===== src/rtl/stream_mux_pkg.sv =====
// Shared constants for the stream multiplexer: mode encodings and the channel-count limit.
package stream_mux_pkg;

  localparam logic MODE_SEL = 1'b0;
  localparam logic MODE_RR  = 1'b1;

  localparam int unsigned MAX_CHANNELS = 16;

endpackage


===== src/rtl/rr_arbiter.sv =====
// Combinational round-robin arbiter: grants the first requester after `i_last`,
// wrapping from CHANNELS-1 to 0.
module rr_arbiter #(
  parameter  int unsigned CHANNELS = 4,
  localparam int unsigned SEL_W    = $clog2(CHANNELS)
) (
  input  logic [CHANNELS-1:0] i_req,
  input  logic [SEL_W-1:0]    i_last,
  output logic                o_grant_valid,
  output logic [SEL_W-1:0]    o_grant
);

  int unsigned w_idx;

  always_comb begin
    o_grant_valid = 1'b0;
    o_grant       = '0;
    w_idx         = 0;
    for (int unsigned k = 1; k <= CHANNELS; k++) begin
      w_idx = (int'(i_last) + k) % CHANNELS;
      if (!o_grant_valid && i_req[w_idx]) begin
        o_grant_valid = 1'b1;
        o_grant       = SEL_W'(w_idx);
      end
    end
  end

endmodule


===== src/rtl/stream_mux_arb.sv =====
// N-channel registered stream mux: direct-select or round-robin grant feeding a
// single output register, with the granted channel index alongside the data.
module stream_mux_arb
  import stream_mux_pkg::*;
#(
  parameter  int unsigned WIDTH    = 4,
  parameter  int unsigned CHANNELS = 4,
  localparam int unsigned SEL_W    = $clog2(CHANNELS)
) (
  input  logic                      clk,
  input  logic                      rst,
  input  logic                      mode,
  input  logic [SEL_W-1:0]          sel,
  input  logic [CHANNELS-1:0]       in_valid,
  input  logic [CHANNELS*WIDTH-1:0] in_data,
  output logic [CHANNELS-1:0]       in_ready,
  output logic                      out_valid,
  output logic [WIDTH-1:0]          out_data,
  output logic [SEL_W-1:0]          out_chan,
  input  logic                      out_ready
);

  logic             r_out_valid;
  logic [WIDTH-1:0] r_out_data;
  logic [SEL_W-1:0] r_out_chan;
  logic [SEL_W-1:0] r_last;

  logic             w_rr_gv;
  logic [SEL_W-1:0] w_rr_grant;
  logic             w_sel_gv;
  logic             w_gv;
  logic [SEL_W-1:0] w_grant;
  logic             w_load_en;
  logic             w_xfer;
  logic [WIDTH-1:0] w_mux_data;

  rr_arbiter #(
    .CHANNELS (CHANNELS)
  ) u_rr_arbiter (
    .i_req         (in_valid),
    .i_last        (r_last),
    .o_grant_valid (w_rr_gv),
    .o_grant       (w_rr_grant)
  );

  // Compare against every legal index so an out-of-range sel simply never matches.
  always_comb begin
    w_sel_gv = 1'b0;
    for (int unsigned i = 0; i < CHANNELS; i++) begin
      if (sel == SEL_W'(i) && in_valid[i]) w_sel_gv = 1'b1;
    end
  end

  assign w_gv      = (mode == MODE_RR) ? w_rr_gv : w_sel_gv;
  assign w_grant   = (mode == MODE_RR) ? w_rr_grant : sel;
  assign w_load_en = !r_out_valid || out_ready;
  assign w_xfer    = w_gv && w_load_en && !rst;

  // Ready is also held low while reset is asserted, not only via out_valid.
  always_comb begin
    in_ready   = '0;
    w_mux_data = '0;
    for (int unsigned i = 0; i < CHANNELS; i++) begin
      if (w_grant == SEL_W'(i)) begin
        in_ready[i] = w_xfer;
        w_mux_data  = in_data[i*WIDTH +: WIDTH];
      end
    end
  end

  always_ff @(posedge clk or posedge rst) begin
    if (rst) begin
      r_out_valid <= 1'b0;
      r_out_data  <= '0;
      r_out_chan  <= '0;
      r_last      <= SEL_W'(CHANNELS - 1);
    end else if (w_xfer) begin
      r_out_valid <= 1'b1;
      r_out_data  <= w_mux_data;
      r_out_chan  <= w_grant;
      if (mode == MODE_RR) r_last <= w_grant;
    end else if (out_ready) begin
      r_out_valid <= 1'b0;
    end
  end

  assign out_valid = r_out_valid;
  assign out_data  = r_out_data;
  assign out_chan  = r_out_chan;

endmodule


===== config.mk =====
export PLATFORM = asap7
export DESIGN_NAME = stream_mux_arb
export DESIGN_NICKNAME = d
export VERILOG_FILES = /design/src/rtl/stream_mux_pkg.sv /design/src/rtl/rr_arbiter.sv /design/src/rtl/stream_mux_arb.sv
export SDC_FILE = /design/constraint.sdc
export NUM_CORES = 1
export LEC_CHECK = 0
export BUFFER_PORTS_ARGS = -buffer_cell BUFx2_ASAP7_75t_R
export CAP_MARGIN = 25
export CORE_MARGIN = 1.2
export CORE_UTILIZATION = 30
export CORNER = TC
export CTS_CLUSTER_DIAMETER = 50
export DETAILED_ROUTE_END_ITERATION = 6
export PLACE_DENSITY = 0.54
export SYNTH_ARGS = -nofsm -noshare
export SYNTH_HDL_FRONTEND = slang
export SYNTH_SLANG_ARGS = --single-unit

===== constraint.sdc =====
# times in ps, capacitances in fF
create_clock -name clk -period 820 [get_ports clk]
set_input_delay 82 -clock clk [delete_from_list [all_inputs] [get_ports clk]]
set_output_delay 82 -clock clk [all_outputs]
set_load 3 [all_outputs]

==> flow_summary.ini, run 1 <==
[floorplan]
start_util_pct = 32.2
die_h_um = 8.97
core_region_area_sq_um = 40.2
ios = 37
num_rows = 23
die_w_um = 8.97
dieArea_sq_um = 80.5

[layout]
instances_no_fill = 199
area_growth_syn_to_layout_pct = 33.3
n_fill_cell = 225
antenna_cells = 0
final_net_count = 180
final_area_sq_um = 17.3
layout-drive-gt1-share_pct = 51.0
utilization_pct = 42.9

[logic_synthesis]
synth.area.top_cells = DFFASRHQNx1 (26%), OA211x2 (8.1%), NAND2x1 (7.4%)
synth_commonest_cells = INVx1 (11), NAND2x1 (11), NOR2x1 (10)
ys_types = 26
synth.largest_area_cell = DFFASRHQNx1
synth_seq_area_share_pct = 26.3
ys.flop_type = DFFASRHQNx1
synth_seq_cells = 9
synth.top_cell.area_share_pct = 26.3
async_flop_share_pct = 100
syn_area_sq_um = 13.0
syn_inst = 107
ys_warn_count = 1
avgSynthCellArea_sq_um = 0.121

[clock_tree]
h-tree-depth = 1
cts.clk_slew.worst_paths_ps = 17
cts_sinks = 9
clkLatencyLatePin_ps = 38
ctsHoldBuffers = 0
root_buffer = BUFx2
cts-buffers-inserted = 3
cts_tree = done
cts_resized = 0
post_cts.repair.setup_buffers = 0
clockBufferDepth = 2

[drt]
drtIter0Drc = 14
ant_nets = 0
drc_errors = 0
drt_wl_total_um = 292
dr.pass1.iters = 3
vias_per_cell = 5.85
dr_total_vias = 1165
wl_per_cell_um = 1.47

[run_status]
status = finished, final reports clean

[placement]
dp.cells = 195
place.gp.congestion = 0.491
place_ws_ps = 424
io_buffers = 36
post_dp_cell_area_sq_um = 17.0
hpwl_um = 248

[sta]
setup_ws_ps = 411
slew-limit-headroom_pct = 74.8
fin_crit_ps = 409
fmax_mhz = 2450
hold_viol_final = 0
worst_hold_slack_ps = 60.5
setup_viol_count_final = 0
drv_slew = 0
tightest_slew_ps = 80.7
setup_tns_ps = 0
layout_worst_path_cycle_share_pct = 49.9
timing.clock.skew_ps = 1.84
rsz0062_at_grt = false

[power]
leakagePower_nw = 11.9
power.density_nw_per_um2 = 4010
ir_drop_mv = 0.877
power_mw = 0.0692

[setup_path]
worstSetupPathType = flop to output pin
cp.arrival_ps = 327
rrSetupSlack_ps = 504
path_max_fanout = 10
crit_path_end_kind = output pin
cp.required_ps = 738
crit_start = r_last[0]
rr_worst_depth = 7
worstReg2RegStart = r_last[0]
r2r-end = out_data[2]
worstSetupEndpoint = in_ready[0]
start_kind = flop

[global_routing]
grt_pass1_wl_um = 470
grt_max_degree = 11
grt-ovfl-total = 0
grt_pass1_vias = 1097
grt_use_total_pct = 4.57

[min_path]
hp-class = input pin to asynchronous set/reset pin

[run]
max_cap_viol_count = 0
layer usage:
layer  routed length [um]  part of all wire, %  vias to the layer above  GRT usage, %
M6                      0                    0                        0             0
M2                    106                   36                      606          9.53
M3                    132                   45                       74          8.44
M1                      -                    -                      458             -
M7                      0                    0                        -             0
M5                     29                  9.9                        0          3.20
M4                     23                  7.9                       27          1.36
cell usage in the layout, fill, tap and decap left out:
master | Yosys | layout
DFFASRHQNx1 | 9 | 9
AO21x1 | 9 | 9
NOR3x1 | 1 | 1
INVx4 | 1 | 1
AND3x1 | 3 | 3
OR5x1 | 1 | 1
AND4x2 | 1 | 1
AND2x2 | 5 | 5
BUFx2 | 0 | 40
OA31x2 | 1 | 1
AND5x1 | 1 | 1
NOR2x2 | 1 | 1
OR2x4 | 1 | 1
INVx2 | 2 | 2
AO211x2 | 4 | 4
OA21x2 | 9 | 9
OR3x2 | 1 | 1
TIEHIx1 | 1 | 9
NOR2x1 | 10 | 10
OR4x1 | 1 | 1
OR2x2 | 3 | 3
OR3x1 | 8 | 8
OA211x2 | 9 | 9
AO221x1 | 1 | 1
NAND2x1 | 11 | 11
INVx1 | 11 | 11
worst min path at each step:
stage | from | endpoint | slack, ps | cells after the start
after floorplan | rst | out_chan[0] | 81 | 1
after global placement | out_chan[0] | out_chan[0] | 75 | 2
after detailed placement | out_chan[0] | out_chan[0] | 75 | 2
after CTS | rst | out_valid | 60 | 2
after global routing | rst | out_data[0] | 63 | 2
final | rst | out_chan[1] | 60 | 2
flip-flops by register name, summed over array words and instances, names as in the netlist:
signal / flops
r_last: 2
out_data: 4
out_chan: 2
out_valid: 1
worst max-delay path, cell delays in order, from the launching register on:
cell and delay [ps]:
DFFASRHQNx1 84, INVx1 28, OR3x1 21, AO21x1 26, AND4x2 53, NOR2x2 31, NOR2x1 15, BUFx2 26
report_power, final:
group	internal (mW)	switching, mW
clock network	0.00492	0.00439
registers	0.0183	0.00422
logic	0.0184	0.0190
cells by family (layout without fill, tap and decap cells):
kind of cell	Yosys count	in the layout	synth area share [%]
other cells	1	9	0.337
compound gates	33	33	31.3
simple gates	48	48	34.5
buf+inv	16	54	7.54
flops	9	9	26.3
area by class of cell:
cell class                      instances  area [sq um]  area share, %
Multi-Input combinational cell         81          8.53           49.4
Tap cell                               46          1.34           7.76
Sequential cell                         9          3.41           19.7
Timing Repair Buffer                   36          2.62           15.2
Tie cell                                9         0.394           2.28
Inverter                               14         0.685           3.97
Clock buffer                            4         0.292           1.69
(Power assumes the default switching activity.)
==> run 2, diff against run 1 <==
clock period = 415 ps   (was 820 ps; I/O delays follow)
==> run 2 against run 1 <==
  * Sequential share of layout area unchanged
  * Largest power group unchanged
  * Critical path depth stayed put
  * Highest routed layer unchanged
  * Via count down 2.3%
  * Power is 97% higher
  * Register-to-register slack worse by 400 ps
==> flow_summary.ini, run 2 (synthesis results as in run 1) <==
[layout]
final_cell_mix = BUFx2 (40), INVx1 (11), NAND2x1 (11), NOR2x1 (10)
n_fill_cell = 236
antenna_cells = 0
largest_reg_flops = 4
layout-drive-gt1-share_pct = 51.0
final_net_count = 180
layout_commonest_cell = BUFx2
area_growth_syn_to_layout_pct = 33.3

[setup_path]
cpLargestDelayFamily = simple AND/OR/NAND/NOR gates
start_kind = flop
r2r-end = out_data[1]
path_cells = INVx1 -> OR3x1 -> AO21x1 -> AND4x2 -> OR2x2 -> NOR2x1 -> BUFx2
rrSetupSlack_ps = 102
critPathMaxStageDelay_ps = 83
cp.required_ps = 374
rr_worst_depth = 7
crit_start = r_last[0]
path_max_fanout = 7
cp_slowest_cell = DFFASRHQNx1
path_buf_inv = 2
crit_path_end_kind = output pin
worstReg2RegStart = r_last[1]
cp.arrival_ps = 323
worstSetupPathType = flop to output pin

[clock_tree]
post_cts.repair.setup_buffers = 0
cts.clk_slew.worst_paths_ps = 18
cts_resized = 0
cts-buffers-inserted = 3
root_buffer = BUFx2
h-tree-depth = 1
clockBufferDepth = 2
cts_tree = done
cts_sinks = 9
clkLatencyLatePin_ps = 38
ctsHoldBuffers = 0

[floorplan]
ios = 37
dieArea_sq_um = 80.5
start_util_pct = 32.2
core_region_area_sq_um = 40.2
num_rows = 23
die_w_um = 8.97
die_h_um = 8.97

[sta]
setup_tns_ps = 0
drv_slew = 0
layout_worst_path_cycle_share_pct = 87.8
setup_viol_count_final = 0
hold_viol_final = 0
fmax_mhz = 2750
tightest_slew_ps = 83.5
rsz0062_at_grt = false
slew-limit-headroom_pct = 73.9
fin_crit_ps = 364
timing.clock.skew_ps = 1.45

[global_routing]
grt_use_total_pct = 4.50
grt_pass1_vias = 1108
grt-ovfl-total = 0
grt_pass1_wl_um = 469
grt_max_degree = 11

[power]
power.density_nw_per_um2 = 7880
power_mw = 0.136
leakagePower_nw = 11.9
ir_drop_mv = 1.73

[placement]
io_buffers = 36
place.gp.congestion = 0.486
hpwl_um = 251

[drt]
drtIter0Drc = 31
dr_total_vias = 1138
wl_per_cell_um = 1.44
dr.pass1.iters = 3
drt_wl_total_um = 286
vias_per_cell = 5.72
ant_nets = 0
drc_errors = 0

[min_path]
hp-class = input pin to asynchronous set/reset pin

[run]
max_cap_viol_count = 0

[run_status]
status = finished, final reports clean
-- run 2: cell counts in the layout (fill, tap and decap cells not counted) --
Identical to the previous run, type by type.
-- run 2: area by class of cell --
cell class              count  area, sq um  area share [%]
multi-input cells          81         8.53            49.4
flip-flops and latches      9         3.41            19.7
repair buffers             36         2.62            15.2
well taps                  46         1.34            7.76
inverters                  14        0.685            3.97
tie cells                   9        0.394            2.28
clock buffers               4        0.292            1.69
-- run 2: layer usage --
metal | vias to the layer above | track usage [%] | wire length, um | part of all wire, %
M6 | 0 | 0 | 0 | 0
M1 | 458 | - | - | -
M2 | 579 | 8.91 | 102 | 36
M5 | 0 | 2.99 | 28 | 9.8
M4 | 25 | 1.67 | 30 | 10
M7 | - | 0 | 0 | 0
M3 | 76 | 8.60 | 125 | 44
-- run 2: worst max-delay path by stage --
stage | slack, ps | endpoint | cells after the start
after floorplan | 121 | out_data[0] | 7
after global placement | 95 | in_ready[1] | 7
after detailed placement | 96 | in_ready[3] | 7
after CTS | 49 | in_ready[3] | 7
after global routing | 36 | in_ready[3] | 7
final | 51 | in_ready[3] | 7
-- run 2: where the power goes --
part | leakage (nW) | internal (mW) | switching, mW
clock | 0.273 | 0.00973 | 0.00882
sequential | 1.67 | 0.0362 | 0.00791
combinational | 9.94 | 0.0363 | 0.0373
-- run 2: per-stage QoR --
stage	hold slack, ps	utilization, %	setup slack [ps]	instances	area, sq um
floorplan	40.3	-	121	115	13.3
global placement	64.8	42.2	94.8	195	17.0
detailed placement	65.2	42.2	95.9	195	17.0
CTS	20.1	42.9	48.9	199	17.3
global route	21.3	42.9	35.8	199	17.3
finish	20.3	42.9	50.8	199	17.3
-- run 2: worst register-to-register path, stage delays in order (launching register included) --
cell	delay, ps
DFFASRHQNx1	79
INVx2	24
OR3x1	31
OA211x2	40
AND4x2	32
NOR2x2	30
AO211x2	35
OA211x2	26
==> run 3, diff against run 2 <==
PLACE_DENSITY = 0.55   (was 0.54)
SYNTH_HIERARCHICAL = 1   (was unset)
SYNTH_MINIMUM_KEEP_SIZE = 0   (was unset)
==> run 3 against run 2 <==
  * Critical path depth up 3
  * Power down 9.2%
  * Wire length up 0.35%
  * Critical path type unchanged
==> flow_summary.ini, run 3 <==
[run_status]
status = finished, final reports clean

[clock_tree]
h-tree-depth = 1
post_cts.repair.setup_buffers = 2
cts_sinks = 9
cts.clk_slew.worst_paths_ps = 19
cts_tree = done
clockBufferDepth = 2
clkLatencyLatePin_ps = 38
cts-buffers-inserted = 3
ctsHoldBuffers = 0
cts_resized = 0
root_buffer = BUFx2

[logic_synthesis]
ys_warn_count = 33
ys.flop_type = DFFASRHQNx1
synth_seq_cells = 9
avgSynthCellArea_sq_um = 0.120
async_flop_share_pct = 100
syn_inst = 100
synth.top_cell.area_share_pct = 28.5
synth_commonest_cells = INVx1 (19), OA21x2 (13), AO21x1 (10), OA211x2 (10), DFFASRHQNx1 (9)
syn_area_sq_um = 12.0
synth_seq_area_share_pct = 28.5
synth.area.top_cells = DFFASRHQNx1 (28%), OA21x2 (11%), OA211x2 (9.7%)
synth.largest_area_cell = DFFASRHQNx1
ys_types = 25
synth_most_common_cell = INVx1

[setup_path]
cp.required_ps = 374
r2r-end = out_data[3]
critPathMaxStageDelay_ps = 64
path_cells = INVx1 -> INVx1 -> OR3x1 -> OA211x2 -> AOI21x1 -> NAND2x1 -> OAI21x1 -> OR3x1 -> NOR2x1 -> BUFx2
worst-path-stages = 10
crit_start = r_last[1]
start_kind = flop
worstSetupEndpoint = in_ready[0]
path_buf_inv = 3
crit_path_end_kind = output pin
worstSetupPathType = flop to output pin
path_max_fanout = 9
cp.arrival_ps = 353
cp_slowest_cell = DFFASRHQNx1
worstReg2RegStart = r_last[1]
rr_worst_depth = 12
cpLargestDelayFamily = simple AND/OR/NAND/NOR gates
rrSetupSlack_ps = 38

[global_routing]
grt_pass1_vias = 1079
grt-ovfl-total = 0
grt_use_total_pct = 4.73
grt_pass1_wl_um = 470
grt_max_degree = 15

[drt]
wl_m3_um = 128
dr_total_vias = 1047
drtIter0Drc = 23
drt_wl_total_um = 287
dr_wl_m4_um = 17
drc_errors = 0
dr.pass1.iters = 2
ant_nets = 0
routedLengthm2_um = 117
vias_per_cell = 5.54
wl_per_cell_um = 1.52

[sta]
timing.clock.skew_ps = 1.55
rsz0062_at_grt = false
fmax_mhz = 2530
fin_crit_ps = 395
setup_ws_ps = 20.5
setup_tns_ps = 0
hold_viol_final = 0
tightest_slew_ps = 100
slew-limit-headroom_pct = 68.7
setup_viol_count_final = 0
layout_worst_path_cycle_share_pct = 95.1
drv_slew = 0

[power]
ir_drop_mv = 1.50
leakagePower_nw = 10.9
power_mw = 0.124
power.density_nw_per_um2 = 7590

[layout]
antenna_cells = 0
final_net_count = 172
area_growth_syn_to_layout_pct = 35.9
layout-drive-gt1-share_pct = 55.9
largest_reg_flops = 4
final_cell_mix = BUFx2 (40), INVx1 (19), OA21x2 (13), AO21x1 (10), OA211x2 (10)
layout_commonest_cell = BUFx2

[placement]
place.gp.congestion = 0.472
hpwl_um = 238
place_ws_ps = 39.7
io_buffers = 36

[floorplan]
die_w_um = 8.72
start_util_pct = 32.2
num_rows = 22
core_region_area_sq_um = 37.2
die_h_um = 8.72
dieArea_sq_um = 76.0
ios = 37

[min_path]
hp-class = input pin to asynchronous set/reset pin

[run]
max_cap_viol_count = 0
run 3: cell types whose count changed in the layout (fill, tap and decap cells not counted), sizes merged, moves of 2 or more:
cell   delta
NAND2     -8
NOR2      -8
AO21      +6
INV       +6
OR3       -6
OA21      +4
AND2      -2
AOI21     +2
BUF       +2
OR2       -2
run 3: kinds of logic (layout without fill, tap and decap cells):
family / count (synthesis) / after routing / share of synthesized area (%)
compound gates: 48 / 48 / 46.7
other cells: 1 / 9 / 0.365
buf+inv: 25 / 62 / 11.4
simple gates: 17 / 17 / 13.0
flops: 9 / 9 / 28.5
run 3: worst min-delay path by stage:
stage,startpoint,endpoint,slack [ps],depth (start not counted)
6_report,rst,out_data[0],21,2
2_1_floorplan,rst,out_chan[0],40,1
5_1_grt,rst,out_data[0],22,2
3_5_place_dp,rst,out_valid,66,2
4_1_cts,rst,out_valid,21,2
3_3_place_gp,rst,out_valid,65,2
run 3: metrics by stage:
| stage | instance area [sq um] | hold slack (ps) | util, % | std cells |
|---|---|---|---|---|
| 2_1_floorplan | 12.3 | 40.3 | - | 108 |
| 3_3_place_gp | 15.8 | 64.9 | 42.4 | 183 |
| 3_5_place_dp | 15.8 | 65.5 | 42.4 | 183 |
| 4_1_cts | 16.3 | 20.6 | 43.8 | 189 |
| 5_1_grt | 16.3 | 22.5 | 43.8 | 189 |
| 6_report | 16.3 | 20.6 | 43.8 | 189 |
run 3: where the power goes:
part           switching [mW]  internal, mW  leakage, nW
registers             0.00260        0.0324         1.61
clock network         0.00913       0.00974        0.273
logic                  0.0338        0.0359         9.05
total                  0.0456        0.0781         10.9
run 3: cell type report:
type | count | area, sq um
clock buffer | 4 | 0.292
fill | 230 | 20.9
inverter | 20 | 0.889
multi-input combinational | 65 | 7.16
sequential | 9 | 3.41
tap | 44 | 1.28
tie | 9 | 0.394
timing repair buffer | 38 | 2.86
run 3: worst register-to-register path, delay by kind of cell, from the launching register on:
family          cells  stage delay [ps]
compound gates      6              148
simple gates        2               57
flops               1               64
buf+inv             4               92
run 3: metal layers:
layer  GRT usage [%]  vias to the layer above  share of wire [%]
M7                 0                        -                  0
M6                 0                        0                  0
M5              3.05                        0                8.4
M4              1.17                       23                5.9
M3              8.83                       52                 45
M2              10.2                      544                 41
M1                 -                      428                  -
